==> config.mk <==
export PLATFORM = asap7
export DESIGN_NAME = rr_arb8_ctrl_flat
export DESIGN_NICKNAME = d
export VERILOG_FILES = /design/src/rtl/rr_arb8_ctrl_if.sv /design/src/rtl/rr_arb8_ctrl.sv /design/src/flat_wrapper.sv
export SDC_FILE = /design/constraint.sdc
export NUM_CORES = 1
export LEC_CHECK = 0
export BUFFER_PORTS_ARGS = -buffer_cell BUFx4_ASAP7_75t_R
export CORE_MARGIN = 3
export CORE_UTILIZATION = 35
export CORNER = TC
export DETAILED_ROUTE_END_ITERATION = 10
export PLACE_DENSITY = 0.66
export SYNTH_ARGS = -nofsm -noshare
export SYNTH_HDL_FRONTEND = slang
export SYNTH_SLANG_ARGS = --single-unit
==> constraint.sdc <==
# times in ps, capacitances in fF
create_clock -name sys_clk -period 333 [get_ports sys_clk]
set_input_delay 33.3 -clock sys_clk [delete_from_list [all_inputs] [get_ports sys_clk]]
set_output_delay 33.3 -clock sys_clk [all_outputs]
set_load 3 [all_outputs]
==> src/rtl/rr_arb8_ctrl_if.sv <==
// rtl/rr_arb8_ctrl_if.sv - request/grant bundle between the requesters and rr_arb8_ctrl
interface rr_arb8_ctrl_if;
  logic [7:0] pi_req;
  logic       pi_release;
  logic [7:0] po_grant;
  logic [2:0] po_grant_idx;
  logic       po_grant_vld;
  logic       po_tmo;

  modport master (
    output pi_req, pi_release,
    input  po_grant, po_grant_idx, po_grant_vld, po_tmo
  );

  modport slave (
    input  pi_req, pi_release,
    output po_grant, po_grant_idx, po_grant_vld, po_tmo
  );
endinterface

==> src/rtl/rr_arb8_ctrl.sv <==
// rtl/rr_arb8_ctrl.sv - 8-way round-robin arbiter with registered one-hot grant
// Optional forced revoke after MAX_HOLD grant cycles when ARB_TIMEOUT_EN is defined.
module rr_arb8_ctrl #(
  parameter int MAX_HOLD = 255,
  parameter int TMO_W    = 8
) (
  input  logic          sys_clk,
  input  logic          sys_rst,
  rr_arb8_ctrl_if.slave bus
);

  typedef enum logic {S_IDLE, S_GRANT} state_t;

  if (MAX_HOLD < 1 || MAX_HOLD > 255 || (MAX_HOLD >> TMO_W) != 0) begin : g_bad_param
    $error("rr_arb8_ctrl: MAX_HOLD must be 1..255 and representable in TMO_W bits");
  end

  state_t     r_state;
  logic [2:0] r_ptr;
  logic [2:0] r_idx;
  logic [7:0] r_grant;
  logic       r_vld;

  logic [2:0] w_sel;
  logic [2:0] w_cand;
  logic       w_any;
  logic       w_end;

  // Walk offsets high to low so the candidate nearest after r_ptr wins; offset 8 is r_ptr itself.
  always_comb begin
    w_sel  = r_ptr;
    w_cand = r_ptr;
    for (int i = 8; i >= 1; i--) begin
      w_cand = r_ptr + 3'(i);
      if (bus.pi_req[w_cand]) begin
        w_sel = w_cand;
      end
    end
  end

  assign w_any = |bus.pi_req;
  assign w_end = bus.pi_release || !bus.pi_req[r_idx];

`ifdef ARB_TIMEOUT_EN
  logic [TMO_W-1:0] r_hold_cnt;
  logic             r_tmo;
  logic             w_expire;

  // Counter holds completed grant cycles, so the cycle in flight is number r_hold_cnt+1.
  assign w_expire = (r_hold_cnt >= TMO_W'(MAX_HOLD - 1));
`endif

  always_ff @(posedge sys_clk or posedge sys_rst) begin
    if (sys_rst) begin
      r_state <= S_IDLE;
      r_ptr   <= 3'd7;
      r_idx   <= 3'd0;
      r_grant <= 8'h00;
      r_vld   <= 1'b0;
`ifdef ARB_TIMEOUT_EN
      r_hold_cnt <= '0;
      r_tmo      <= 1'b0;
`endif
    end else begin
`ifdef ARB_TIMEOUT_EN
      r_tmo <= 1'b0;
`endif
      case (r_state)
        S_IDLE: begin
          if (w_any) begin
            r_idx   <= w_sel;
            r_grant <= 8'd1 << w_sel;
            r_vld   <= 1'b1;
            r_state <= S_GRANT;
`ifdef ARB_TIMEOUT_EN
            r_hold_cnt <= '0;
`endif
          end
        end
        S_GRANT: begin
          if (w_end) begin
            r_grant <= 8'h00;
            r_vld   <= 1'b0;
            r_ptr   <= r_idx;
            r_state <= S_IDLE;
          end
`ifdef ARB_TIMEOUT_EN
          else if (w_expire) begin
            r_grant <= 8'h00;
            r_vld   <= 1'b0;
            r_ptr   <= r_idx;
            r_state <= S_IDLE;
            r_tmo   <= 1'b1;
          end else if (r_hold_cnt != {TMO_W{1'b1}}) begin
            r_hold_cnt <= r_hold_cnt + 1'b1;
          end
`endif
        end
        default: r_state <= S_IDLE;
      endcase
    end
  end

  assign bus.po_grant     = r_grant;
  assign bus.po_grant_idx = r_idx;
  assign bus.po_grant_vld = r_vld;
`ifdef ARB_TIMEOUT_EN
  assign bus.po_tmo       = r_tmo;
`else
  assign bus.po_tmo       = 1'b0;
`endif

endmodule

==> src/flat_wrapper.sv <==
// flat-port wrapper written by rule: the top's interface ports become plain ports
module rr_arb8_ctrl_flat 
#(
  parameter int MAX_HOLD = 255,
  parameter int TMO_W    = 8
)
  (sys_clk, sys_rst, bus_pi_req, bus_pi_release, bus_po_grant, bus_po_grant_idx, bus_po_grant_vld, bus_po_tmo);
  rr_arb8_ctrl_if bus_i ();
  input  logic sys_clk;
  input  logic sys_rst;
  input wire logic [$bits(bus_i.pi_req)-1:0] bus_pi_req;
  input wire logic [$bits(bus_i.pi_release)-1:0] bus_pi_release;
  output wire logic [$bits(bus_i.po_grant)-1:0] bus_po_grant;
  output wire logic [$bits(bus_i.po_grant_idx)-1:0] bus_po_grant_idx;
  output wire logic [$bits(bus_i.po_grant_vld)-1:0] bus_po_grant_vld;
  output wire logic [$bits(bus_i.po_tmo)-1:0] bus_po_tmo;
  assign bus_i.pi_req = bus_pi_req;
  assign bus_i.pi_release = bus_pi_release;
  assign bus_po_grant = bus_i.po_grant;
  assign bus_po_grant_idx = bus_i.po_grant_idx;
  assign bus_po_grant_vld = bus_i.po_grant_vld;
  assign bus_po_tmo = bus_i.po_tmo;
  rr_arb8_ctrl #(.MAX_HOLD(MAX_HOLD), .TMO_W(TMO_W)) u_core (.sys_clk(sys_clk), .sys_rst(sys_rst), .bus(bus_i));
endmodule
==> Yosys cells after proc, flatten, opt, wreduce, memory -nomap -nowiden <==
Index checks and enable logic that the tools add are counted.
{ "totals": {"register_bits": 16, "out_inout_bits": 13} }
{ "classes": {"add_sub_neg": 7, "n_lt_le_gt_ge": 8, "eq_ne": 2, "n_shift": 1, "n_mux": 32, "bitwise": 1, "n_reduce_logical": 6} }
{ "ops": {"columns": ["op", "n"], "rows": [
  ["3-bit by 4-bit less-than comparator with 1-bit output (second input constant)", 8],
  ["1-bit binary-select mux with 3-bit select", 8],
  ["3-bit two-way mux", 7],
  ["8-bit two-way mux", 2],
  ["8-bit case mux with 2 select lines", 1],
  ["3-bit adder (second input constant)", 4],
  ["1-bit two-way mux", 12],
  ["8-bit OR reduction", 1],
  ["1-bit by 3-bit left shift with 8-bit output (first input constant)", 1],
  ["3-bit by 2-bit adder with 3-bit output (second input constant)", 2],
  ["2-bit AND reduction", 3],
  ["1-bit case mux with 2 select lines", 2],
  ["3-bit by 1-bit adder with 3-bit output (second input constant)", 1],
  ["2-bit by 1-bit != test with 1-bit output (second input constant)", 1],
  ["2-bit != test (second input constant)", 1],
  ["1-bit zero test", 1],
  ["1-bit logical OR", 1],
  ["1-bit NOT", 1]
]} }

==> Depth between registers and ports, before layout <==
Gate-level depths: netlist of run 1.
{ "logic_depth": {"ltp_word": 13, "ltp_mapped": 10, "mapped_depth_nobuf": 8} }

==> Least setup slack after synthesis of run 1 <==
No wires, ideal clock.
{ "synth_timing": {"path_kind": "flip-flop to flip-flop", "from": "reg u_core.r_ptr[1]", "to": "reg u_core.r_grant[0] (netlist: u_core.bus.po_grant[0])", "setup_ps": 22.1, "arrival_time_ps": 334.3, "path_slack_ps": -23.4, "path_stages_with_launch": 10, "n_path_buf": 1, "period_less_slack_ps": 356.4, "cell_sequence": "DFFASRHQNx1 > BUFx6f > NAND2x1 > OA211x2 > OR3x1 > OA211x2 > OA211x2 > OA21x2 > NOR3x1 > AO32x1"} }
{ "synth_between": {"elab_chain_len": 13, "elab_cells_between_ends": 31} }
{ "synth_rtl": {"columns": ["element", "line_no", "text"], "rows": [
  ["start: declaration", "rr_arb8_ctrl.sv:19", "logic [2:0] r_ptr;"],
  ["start signal: assignment", "rr_arb8_ctrl.sv:84", "r_ptr <= r_idx;"],
  ["3-bit adder", "rr_arb8_ctrl.sv:34", "w_cand = r_ptr + 3'(i);"],
  ["1-bit binary-select mux with 3-bit select", "rr_arb8_ctrl.sv:35", "if (bus.pi_req[w_cand]) begin"],
  ["1-bit two-way mux (implied by the code)", "rr_arb8_ctrl.sv:35", null],
  ["3-bit two-way mux (6 in a row)", "rr_arb8_ctrl.sv:35", null],
  ["3-bit two-way mux (*)", "rr_arb8_ctrl.sv:35", null],
  ["1-bit by 3-bit left shift with 8-bit output (*)", "rr_arb8_ctrl.sv:72", "r_grant <= 8'd1 << w_sel;"],
  ["8-bit two-way mux (*)", "rr_arb8_ctrl.sv:70", "if (w_any) begin"],
  ["8-bit case mux with 2 select lines (*)", "rr_arb8_ctrl.sv:68", "case (r_state)"],
  ["end signal: assignment", "rr_arb8_ctrl.sv:72", null],
  ["end: declaration", "rr_arb8_ctrl.sv:21", "logic [7:0] r_grant;"]
]} }
Every way passes the cells marked *; elsewhere a longest branch is shown, timed or not. The select of a mux whose other input is x is not followed.
A chain may end at the register's enable or synchronous reset.

==> Worst setup path after layout of run 1 <==
{ "layout_timing": {"from": "reg u_core.r_ptr[1]", "to": "reg u_core.r_grant[4] (netlist: u_core.bus.po_grant[4])"} }
The elaborated chain is that of the path after synthesis.

==> metrics.md, run 1 <==
| Metric | Value |
|---|---|
| Run status | complete, but fails checks |
| Failing checks | negative setup slack |
| Slowest cell on crit path | DFFASRHQNx1 |
| CP peak stage delay | 69 ps |
| Yosys reg bits | 16 |
| Hold Crit Depth | 3 |
| Remaining DRCs | 0 |
| First-pass GRT wire length | 863 um |
| RR Endpoint | u_core.bus.po_grant[4] |
| Final worst path period need | 363 ps |
| DR vias/cell | 6.40 |
| Via count | 1965 |
| Final setup fails | 11 |
| Setup ws final | -29.6 ps |
| Die W | 14.1 um |
| Max Root-Sink Buffers | 2 |
| Worst r2r path cells | 9 |
| Register area share after synthesis | 26.7% |
| Endpoint class of the critical path | register |
| Clk pin slew, worst setup/hold paths | 28 ps |
| Count of input and output buffers | 22 |
| CTS tree | built |
| Ports | 24 |
| Routed Antenna Nets | 0 |
| Worst slack, placed | -33.7 ps |
| Number of clock sinks | 16 |
| Initial core utilization | 37.6% |
| Num CTS Buffers | 3 |
| Layout Nets | 263 |
| Dpl hpwl | 444 um |
| Worst reg2reg setup slack | -30 ps |
| H-Tree Level Count | 1 |
| Warnings from Yosys | 1 |
| Syn avg cell area | 0.125 um2 |
| Fillers | 337 |
| Hold Buf Count CTS | 0 |
| Ant. Diodes | 0 |
| Synth cell types | 34 |
| Drt total wl | 533 um |
| Share of cells above drive strength 1 | 47.8% |
| Vias in the first global route | 1779 |
| Synth Cell Area | 22.7 um2 |
| Setup Crit Path Kind | reg -> reg |
| Rows | 28 |
| Layout area overhead | 34.0% |
| DIE AREA | 198 um2 |
| Fin. max-slew vios | 0 |
| Mapped Cells | 182 |
| Worst-Skew Late Latency | 45 ps |
| Reg2reg start | u_core.r_ptr[1] |
| Largest fanout on the critical path | 8 |
| Crit share post-route | 109% |
| Achievable frequency | 2.76 GHz |
| Final Hold Fails | 0 |
| Worst-path cell chain | BUFx6f -> BUFx4f -> OA211x2 -> OR3x1 -> OA211x2 -> OA211x2 -> OA21x2 -> NOR3x2 -> AO32x1 |
| RSZ-0062 raised after global routing | yes |
| First-pass DRT Iterations | 4 |
| Crit path arrival time | 391 ps |
| Worst path required time | 361 ps |
| Remaining Overflow, GRT | 0 |
| Hold EP | u_core.r_state |
| Hold Path Origin | bus_pi_release |
| Tot GR Track Use | 3.30% |
| CP most frequent cell | OA211x2 |
| CP Launch Type | register |
| Commonest cells after routing, fill and taps aside | BUFx3 (30), INVx1 (25), OA211x2 (23) |
| Min-delay worst type | in -> reg |
| Most common cell after layout, fill and taps aside | BUFx3 |
| Clock skew | 3.51 ps |
| RePlAce Congestion | 0.526 |
| DIE HEIGHT | 14.1 um |
| Max-cap violations | 0 |
| Routed len/inst | 1.74 um |
| Worst-Margin Slew | 141 ps |
| Core Area | 60.4 um2 |
| Pin count of the biggest net entering global routing | 17 |
| Root buf cell | BUFx2 |
| Slew HR | 55.9% |
| Initial drt markers | 44 |
==> worst max-delay path: cells and delay by family, from the launching register on <==
kind / cells / cell delay (ps)
DFF: 1 / 69
AOI/OAI and AO/OA: 5 / 168
and+or+nand+nor: 2 / 54
buffers and inverters: 2 / 54
==> worst max-delay path by stage <==
stage / start / to / cells past startpoint
after CTS: u_core.r_ptr[1] / u_core.bus.po_grant[3] / 10
after global routing: u_core.r_ptr[1] / u_core.bus.po_grant[0] / 9
after floorplan: u_core.r_ptr[1] / u_core.bus.po_grant[0] / 9
final: u_core.r_ptr[1] / u_core.bus.po_grant[4] / 9
after global placement: u_core.r_ptr[1] / u_core.bus.po_grant[4] / 9
after detailed placement: u_core.r_ptr[1] / u_core.bus.po_grant[4] / 9
==> layout make-up <==
cell class / count / area, um2 / area share (%)
tie cells: 17 / 0.744 / 2.44
flip-flops and latches: 16 / 6.07 / 19.9
repair buffers: 59 / 5.86 / 19.2
inverters: 27 / 1.24 / 4.07
well taps: 56 / 1.63 / 5.36
clock buffers: 4 / 0.394 / 1.29
multi-input cells: 128 / 14.5 / 47.7
==> routing by layer <==
metal  vias up  GRT usage [%]  wire length, um  part of all wire [%]
M7           -              0                0                     0
M6           0              0                0                     0
M5           0           1.14               21                   3.9
M4          14           1.54               55                    10
M3          95           6.08              252                    47
M2        1087           7.33              203                    38
M1         769              -                -                     -
==> what timing repair did <==
item,in CTS,in global routing
resized for setup,5,0
pin swaps,8,3
cloned,1,0
setup buffers,3,0
endpoints found under the setup margin,11,11
==> through the flow <==
stage	area [um2]	hold WS (ps)	instances	setup TNS, ps	utilization, %
after global routing	30.5	18.1	307	-404	50.4
after detailed placement	29.4	57.6	299	-280	48.7
after CTS	30.5	18.5	307	-293	50.4
final	30.5	20.4	307	-293	50.4
after global placement	29.4	56.7	299	-253	48.7
after floorplan	23.5	46.3	197	-180	-
==> flip-flops by register name (all words and copies together), names as in the netlist <==
name / cells
u_core.r_ptr: 3
u_core.bus.po_grant_idx: 3
u_core.r_state: 1
u_core.bus.po_grant: 8
u_core.bus.po_grant_vld: 1
==> cells in the mapped netlist, drive strengths merged <==
cell	count	area (um2)
OR2	3	0.262
AND3	1	0.0875
AO211	1	0.233
OR4	4	0.408
AND4	2	0.219
OAI22	1	0.146
OR3	11	0.962
DFFASRHQN	16	6.07
NOR2	4	0.350
TIEHI	1	0.0437
XNOR2	7	1.12
INV	27	1.22
AO221	1	0.146
AND2	5	0.496
XOR2	1	0.160
AO32	8	0.933
OA21	11	1.12
AO21	6	0.525
TIELO	1	0.0437
AOI21	2	0.233
OAI21	4	0.467
AOI221	1	0.204
OA33	1	0.146
AOI22	1	0.146
NAND2	21	1.84
BUF	9	1.02
NOR3	9	1.44
OA211	23	2.68
==> cell families (layout without fill, tap and decap cells) <==
logic type	Yosys count	after routing	share of synthesized area, %
AO/OA/AOI/OAI	60	60	30.7
XOR/XNOR	8	8	5.64
buffers and inverters	36	90	9.88
flip-flops	16	16	26.7
other	2	17	0.385
AND/OR/NAND/NOR	60	60	26.7
Power of run 1 is left out: the tool's default activity adds up to more than one toggle a clock period on the data nets, which glitch-free logic cannot reach.
==> inputs of run 2 (changes only) <==
Settings changed: ABC_AREA set to 1, CORE_MARGIN 3 to unset, PLACE_DENSITY 0.66 to 0.65.
==> run 2 against run 1 <==
Effect of this change:
- the run still ends with negative setup slack unresolved
- synthesized cell count up 40%
- cell area up 21%
- hold slack better by 3.0 ps
- worst setup slack better by 1.6 ps
==> metrics.md, run 2 <==
| Metric | Value |
|---|---|
| Worst r2r path cells | 13 |
| Die W | 11.2 um |
| Synth Cell Area | 29.4 um2 |
| Synth area leaders | DFFASRHQNx1 (21%), OAI21x1 (15%), NOR2x1 (14%), AOI21x1 (11%), NAND2x1 (9.2%) |
| Remaining Overflow, GRT | 0 |
| CTS tree | built |
| Stages on worst setup path | 13 |
| Tot GR Track Use | 5.88% |
| CP most frequent cell | OAI21x1 |
| Run status | complete, but fails checks |
| Final setup fails | 11 |
| Min-delay worst type | in -> async |
| First-pass GRT wire length | 959 um |
| Register area share after synthesis | 20.7% |
| Buf+Inv Stages, Crit Path | 2 |
| Slowest cell on crit path | DFFASRHQNx1 |
| Setup Crit Path Kind | reg -> reg |
| Num CTS Buffers | 3 |
| Top Layer Used | M5 |
| M2 wire length | 242 um |
| Top cell type's share of synthesized area | 20.7% |
| Dpl hpwl | 509 um |
| Worst reg2reg setup slack | -28 ps |
| Failing checks | negative setup slack |
| Final Core Density | 45.4% |
| Slew HR | 55.3% |
| Layout Nets | 337 |
| CP peak stage delay | 68 ps |
| Commonest cells after routing, fill and taps aside | NOR2x1 (47), OAI21x1 (38), INVx1 (37) |
| Vias in the first global route | 2114 |
| Remaining DRCs | 0 |
| DIE HEIGHT | 11.2 um |
| Top post-synthesis cells by count | NOR2x1 (47), OAI21x1 (38), INVx1 (37), NAND2x1 (31), AOI21x1 (28) |
| Clock skew | 4.10 ps |
| Crit path capture | u_core.bus.po_grant[7] |
| RSZ-0062 raised after global routing | yes |
| Root buf cell | BUFx2 |
| Top-count cell post-synth | NOR2x1 |
| Drt total wl | 563 um |
| RePlAce Congestion | 0.549 |
| WL M4 | 32 um |
| Crit path arrival time | 387 ps |
| Final Hold Fails | 0 |
| M3 WL | 282 um |
| Crit share post-route | 108% |
| Worst path required time | 359 ps |
| Routed Antenna Nets | 0 |
| Layout area overhead | 25.7% |
| Via count | 2177 |
| Mapped Cells | 254 |
| Ant. Diodes | 0 |
| Worst-Margin Slew | 143 ps |
| Initial drt markers | 29 |
| Worst slack, placed | -32.6 ps |
| Max-cap violations | 0 |
| DIE AREA | 124 um2 |
| Setup ws final | -28.0 ps |
| Share of cells above drive strength 1 | 27.7% |
| First-pass DRT Iterations | 3 |
| Number of clock sinks | 16 |
| Initial core utilization | 36.1% |
| Reg2reg start | u_core.r_ptr[0] |
| Fin. max-slew vios | 0 |
| Largest register FFs | 8 |
| Worst-Skew Late Latency | 44 ps |
| DR vias/cell | 5.57 |
| Most common cell after layout, fill and taps aside | NOR2x1 |
| Crit path launch | u_core.r_ptr[0] |
| Final worst path period need | 361 ps |
| Achievable frequency | 2.77 GHz |
| Fraction of registers with async set/reset | 100% |
| CP Launch Type | register |
| Hold Buf Count CTS | 0 |
| H-Tree Level Count | 1 |
| Clk pin slew, worst setup/hold paths | 30 ps |
| Rows | 33 |
| Max Root-Sink Buffers | 2 |
| Warnings from Yosys | 1 |
| Synth cell types | 28 |
| Ports | 24 |
| Routed len/inst | 1.44 um |
| Core Area | 81.3 um2 |
| Synth area leader | DFFASRHQNx1 |
| Yosys reg bits | 16 |
| Largest fanout on the critical path | 14 |
| Top Family by Delay on Critical Path | simple AND/OR/NAND/NOR gates |
| Syn avg cell area | 0.116 um2 |
| Worst-path cell chain | BUFx5 -> AND2x2 -> NOR2x1 -> NOR2x1 -> OAI21x1 -> AOI21x1 -> INVx1 -> NAND2x1 -> OAI21x1 -> AOI21x1 -> NOR2x2 -> NAND3x1 -> OAI21x1 |
| RR Endpoint | u_core.bus.po_grant[7] |
| Endpoint class of the critical path | register |
| Pin count of the biggest net entering global routing | 17 |
| Count of input and output buffers | 22 |
| Dominant synthesized flop cell | DFFASRHQNx1 |
run 2: changes by cell type in the layout (fill, tap and decap cells not counted), moves of 6 or more:
cell and change:
NOR2x1 +43, OAI21x1 +34, AOI21x1 +26, OA211x2 -23
INVx1 +12, NAND2x1 +11, OR3x1 -11, AO32x1 -8
NOR3x1 -7, NAND3x1 +6, XNOR2x2 -6
run 2: how the worst min path moves through the flow:
stage	end	slack, ps	cells after the start
CTS	u_core.bus.po_grant[0]	26	2
detailed placement	u_core.bus.po_grant_vld	69	2
floorplan	u_core.bus.po_grant[0]	46	1
global route	u_core.bus.po_grant[1]	26	2
global placement	u_core.bus.po_grant_vld	69	2
finish	u_core.bus.po_grant[4]	23	2
run 2: routing by layer:
layer | vias up | track usage, %
M4 | 5 | 1.47
M2 | 1172 | 14.0
M1 | 930 | -
M3 | 70 | 12.2
M6 | 0 | 0
M5 | 0 | 0.645
M7 | - | 0
run 2: worst register-to-register path, delay by kind of cell, from the launching register on:
| kind | cells | stage delay, ps |
|---|---|---|
| buf+inv | 2 | 54 |
| flops | 1 | 68 |
| compound gates | 5 | 100 |
| simple gates | 6 | 122 |
run 2: stage by stage:
step	TNS [ps]	cell area (um2)	instances	hold slack [ps]
2_1_floorplan	-187	30.0	269	46.3
3_3_place_gp	-239	36.5	387	68.9
3_5_place_dp	-282	36.5	387	68.9
4_1_cts	-251	36.9	391	26.3
5_1_grt	-400	36.9	391	26.1
6_report	-240	36.9	391	23.4
run 2: kinds of logic after synthesis:
| logic type | after synthesis | synth area share (%) |
|---|---|---|
| xor gates and xnor gates | 6 | 3.33 |
| DFF | 16 | 20.7 |
| buffers and inverters | 49 | 11.8 |
| and+or+nand+nor | 98 | 32.1 |
| other | 2 | 0.298 |
| AOI/OAI and AO/OA | 83 | 31.8 |
run 2: timing repair:
item	4_1_cts	5_1_grt
gates resized for setup	2	0
endpoints found under the hold margin	0	0
endpoints found under the setup margin	11	11
pin swaps	0	2
setup buffers	0	0
run 2: cell type report:
type,instances,area (um2)
Fill cell,458,44.4
Timing Repair Buffer,61,6.21
Inverter,40,1.82
Tie cell,17,0.744
Clock buffer,4,0.394
Multi-Input combinational cell,187,19.7
Sequential cell,16,6.07
Tap cell,66,1.92
Power of run 2 is left out for the same reason.
==> inputs of run 3 (changes only) <==
Settings changed: CORE_UTILIZATION 35 to 54, PLACE_DENSITY 0.65 to 0.88.
==> run 3 against run 2 <==
Effect of this change:
- the flow still finishes with violations (negative setup slack)
- first-iteration DRC count grew 52%
- critical path depth fell by 2
- routed wire length is 2.1% higher
- register-to-register slack worse by 3 ps
==> metrics.md, run 3 (synthesis results as in run 2) <==
| Metric | Value |
|---|---|
| Layout area overhead | 26.0% |
| Layout Nets | 345 |
| Initial drt markers | 44 |
| DIE AREA | 87.8 um2 |
| Worst-Margin Slew | 142 ps |
| Commonest cells after routing, fill and taps aside | NOR2x1 (46), BUFx3 (44), OAI21x1 (38) |
| Clock skew | 3.18 ps |
| Number of clock sinks | 16 |
| Core Area | 53.5 um2 |
| Final Hold Fails | 0 |
| First-pass GRT wire length | 979 um |
| Most common cell after layout, fill and taps aside | NOR2x1 |
| Vias in the first global route | 2179 |
| DP Area | 35.9 um2 |
| Slowest cell on crit path | DFFASRHQNx1 |
| Remaining Overflow, GRT | 0 |
| Max Root-Sink Buffers | 2 |
| Rows | 27 |
| DIE HEIGHT | 9.37 um |
| Ant. Diodes | 0 |
| Achievable frequency | 2.75 GHz |
| Final Cell Area | 37.0 um2 |
| Buf+Inv Stages, Crit Path | 1 |
| Largest fanout on the critical path | 5 |
| M2 wire length | 202 um |
| Final worst path period need | 363 ps |
| Slew HR | 55.5% |
| Worst slack, placed | -30.3 ps |
| Remaining DRCs | 0 |
| Share of cells above drive strength 1 | 30.3% |
| M3 WL | 317 um |
| Worst-path cell chain | BUFx3 -> XNOR2x1 -> AOI21x1 -> AOI21x1 -> NOR2x1 -> OAI21x1 -> AOI21x1 -> OAI21x1 -> XOR2x2 -> NAND3x1 -> OAI21x1 |
| Clk pin slew, worst setup/hold paths | 29 ps |
| Drt total wl | 575 um |
| Worst path required time | 359 ps |
| Fin. max-slew vios | 0 |
| CP Launch Type | register |
| CTS tree | built |
| Root buf cell | BUFx2 |
| Failing checks | negative setup slack |
| Setup ws final | -30.5 ps |
| Dpl hpwl | 484 um |
| Final setup fails | 11 |
| Endpoint class of the critical path | register |
| Worst r2r path cells | 11 |
| Via count | 2272 |
| Stages on worst setup path | 11 |
| Min-delay worst type | in -> async |
| Worst-Skew Late Latency | 44 ps |
| Setup Crit Path Kind | reg -> reg |
| Largest register FFs | 8 |
| Crit path arrival time | 390 ps |
| Ports | 24 |
| Num CTS Buffers | 3 |
| Initial core utilization | 54.8% |
| Setup TNS | -251 ps |
| Run status | complete, but fails checks |
| Pin count of the biggest net entering global routing | 17 |
| Tot GR Track Use | 8.50% |
| Routed len/inst | 1.49 um |
| H-Tree Level Count | 1 |
| Routed Antenna Nets | 0 |
| First-pass DRT Iterations | 4 |
| RePlAce Congestion | 0.539 |
| CP peak stage delay | 85 ps |
| DR vias/cell | 5.87 |
| Count of input and output buffers | 22 |
| Final Core Density | 69.1% |
| Die W | 9.37 um |
| Max-cap violations | 0 |
| Top Family by Delay on Critical Path | compound AO/OA/AOI/OAI gates |
| Crit share post-route | 109% |
| RSZ-0062 raised after global routing | yes |
| WL M4 | 48 um |
## run 3: cell type report
class                   count  area (um2)
clock buffers               4       0.394
fillers                   254        16.5
inverters                  40        1.84
multi-input cells         187        19.8
flip-flops and latches     16        6.07
well taps                  54        1.57
tie cells                  17       0.744
repair buffers             69        6.53
## run 3: path summary, 6_finish.rpt
path                                          from                    endpoint  slack, ps
hold / removal                             sys_rst  u_core.bus.po_grant_idx[1]         25
setup reg to reg                   u_core.r_ptr[1]      u_core.bus.po_grant[3]        -30
max in group asynchronous                  sys_rst             u_core.r_ptr[0]        243
hold reg to reg            u_core.bus.po_grant_vld     u_core.bus.po_grant_vld         68
setup / recovery                   u_core.r_ptr[1]      u_core.bus.po_grant[3]        -30
min in group sys_clk                 bus_pi_req[2]              u_core.r_state         53
## run 3: worst register-to-register path, stage by stage (launching register included)
cell and delay, ps:
DFFASRHQNx1 85, BUFx3 32, XNOR2x1 28, AOI21x1 33
AOI21x1 22, NOR2x1 21, OAI21x1 15, AOI21x1 15
OAI21x1 16, XOR2x2 44, NAND3x1 17, OAI21x1 18
## run 3: metrics by stage
step	hold slack (ps)	cells
3_3_place_gp	68.5	377
2_1_floorplan	46.3	269
5_1_grt	29.2	387
3_5_place_dp	69.1	377
4_1_cts	26.9	386
6_report	25.2	387
## run 3: what timing repair did
item                       CTS  global route
hold buffers                 0             0
pin swaps                    3             5
gates cloned                 0             0
gates resized for setup      1             2
setup buffers                5             1
setup endpoints to repair   11            11
## run 3: metal layers
metal  GRT usage, %  share of wire (%)  up-vias
M1                -                  -      946
M2             18.4                 35     1218
M3             19.4                 55       98
M4             2.20                8.3       10
M5            0.539                1.2        0
M6                0                  0        0
M7                0                  0        -
Power of run 3 is left out for the same reason.
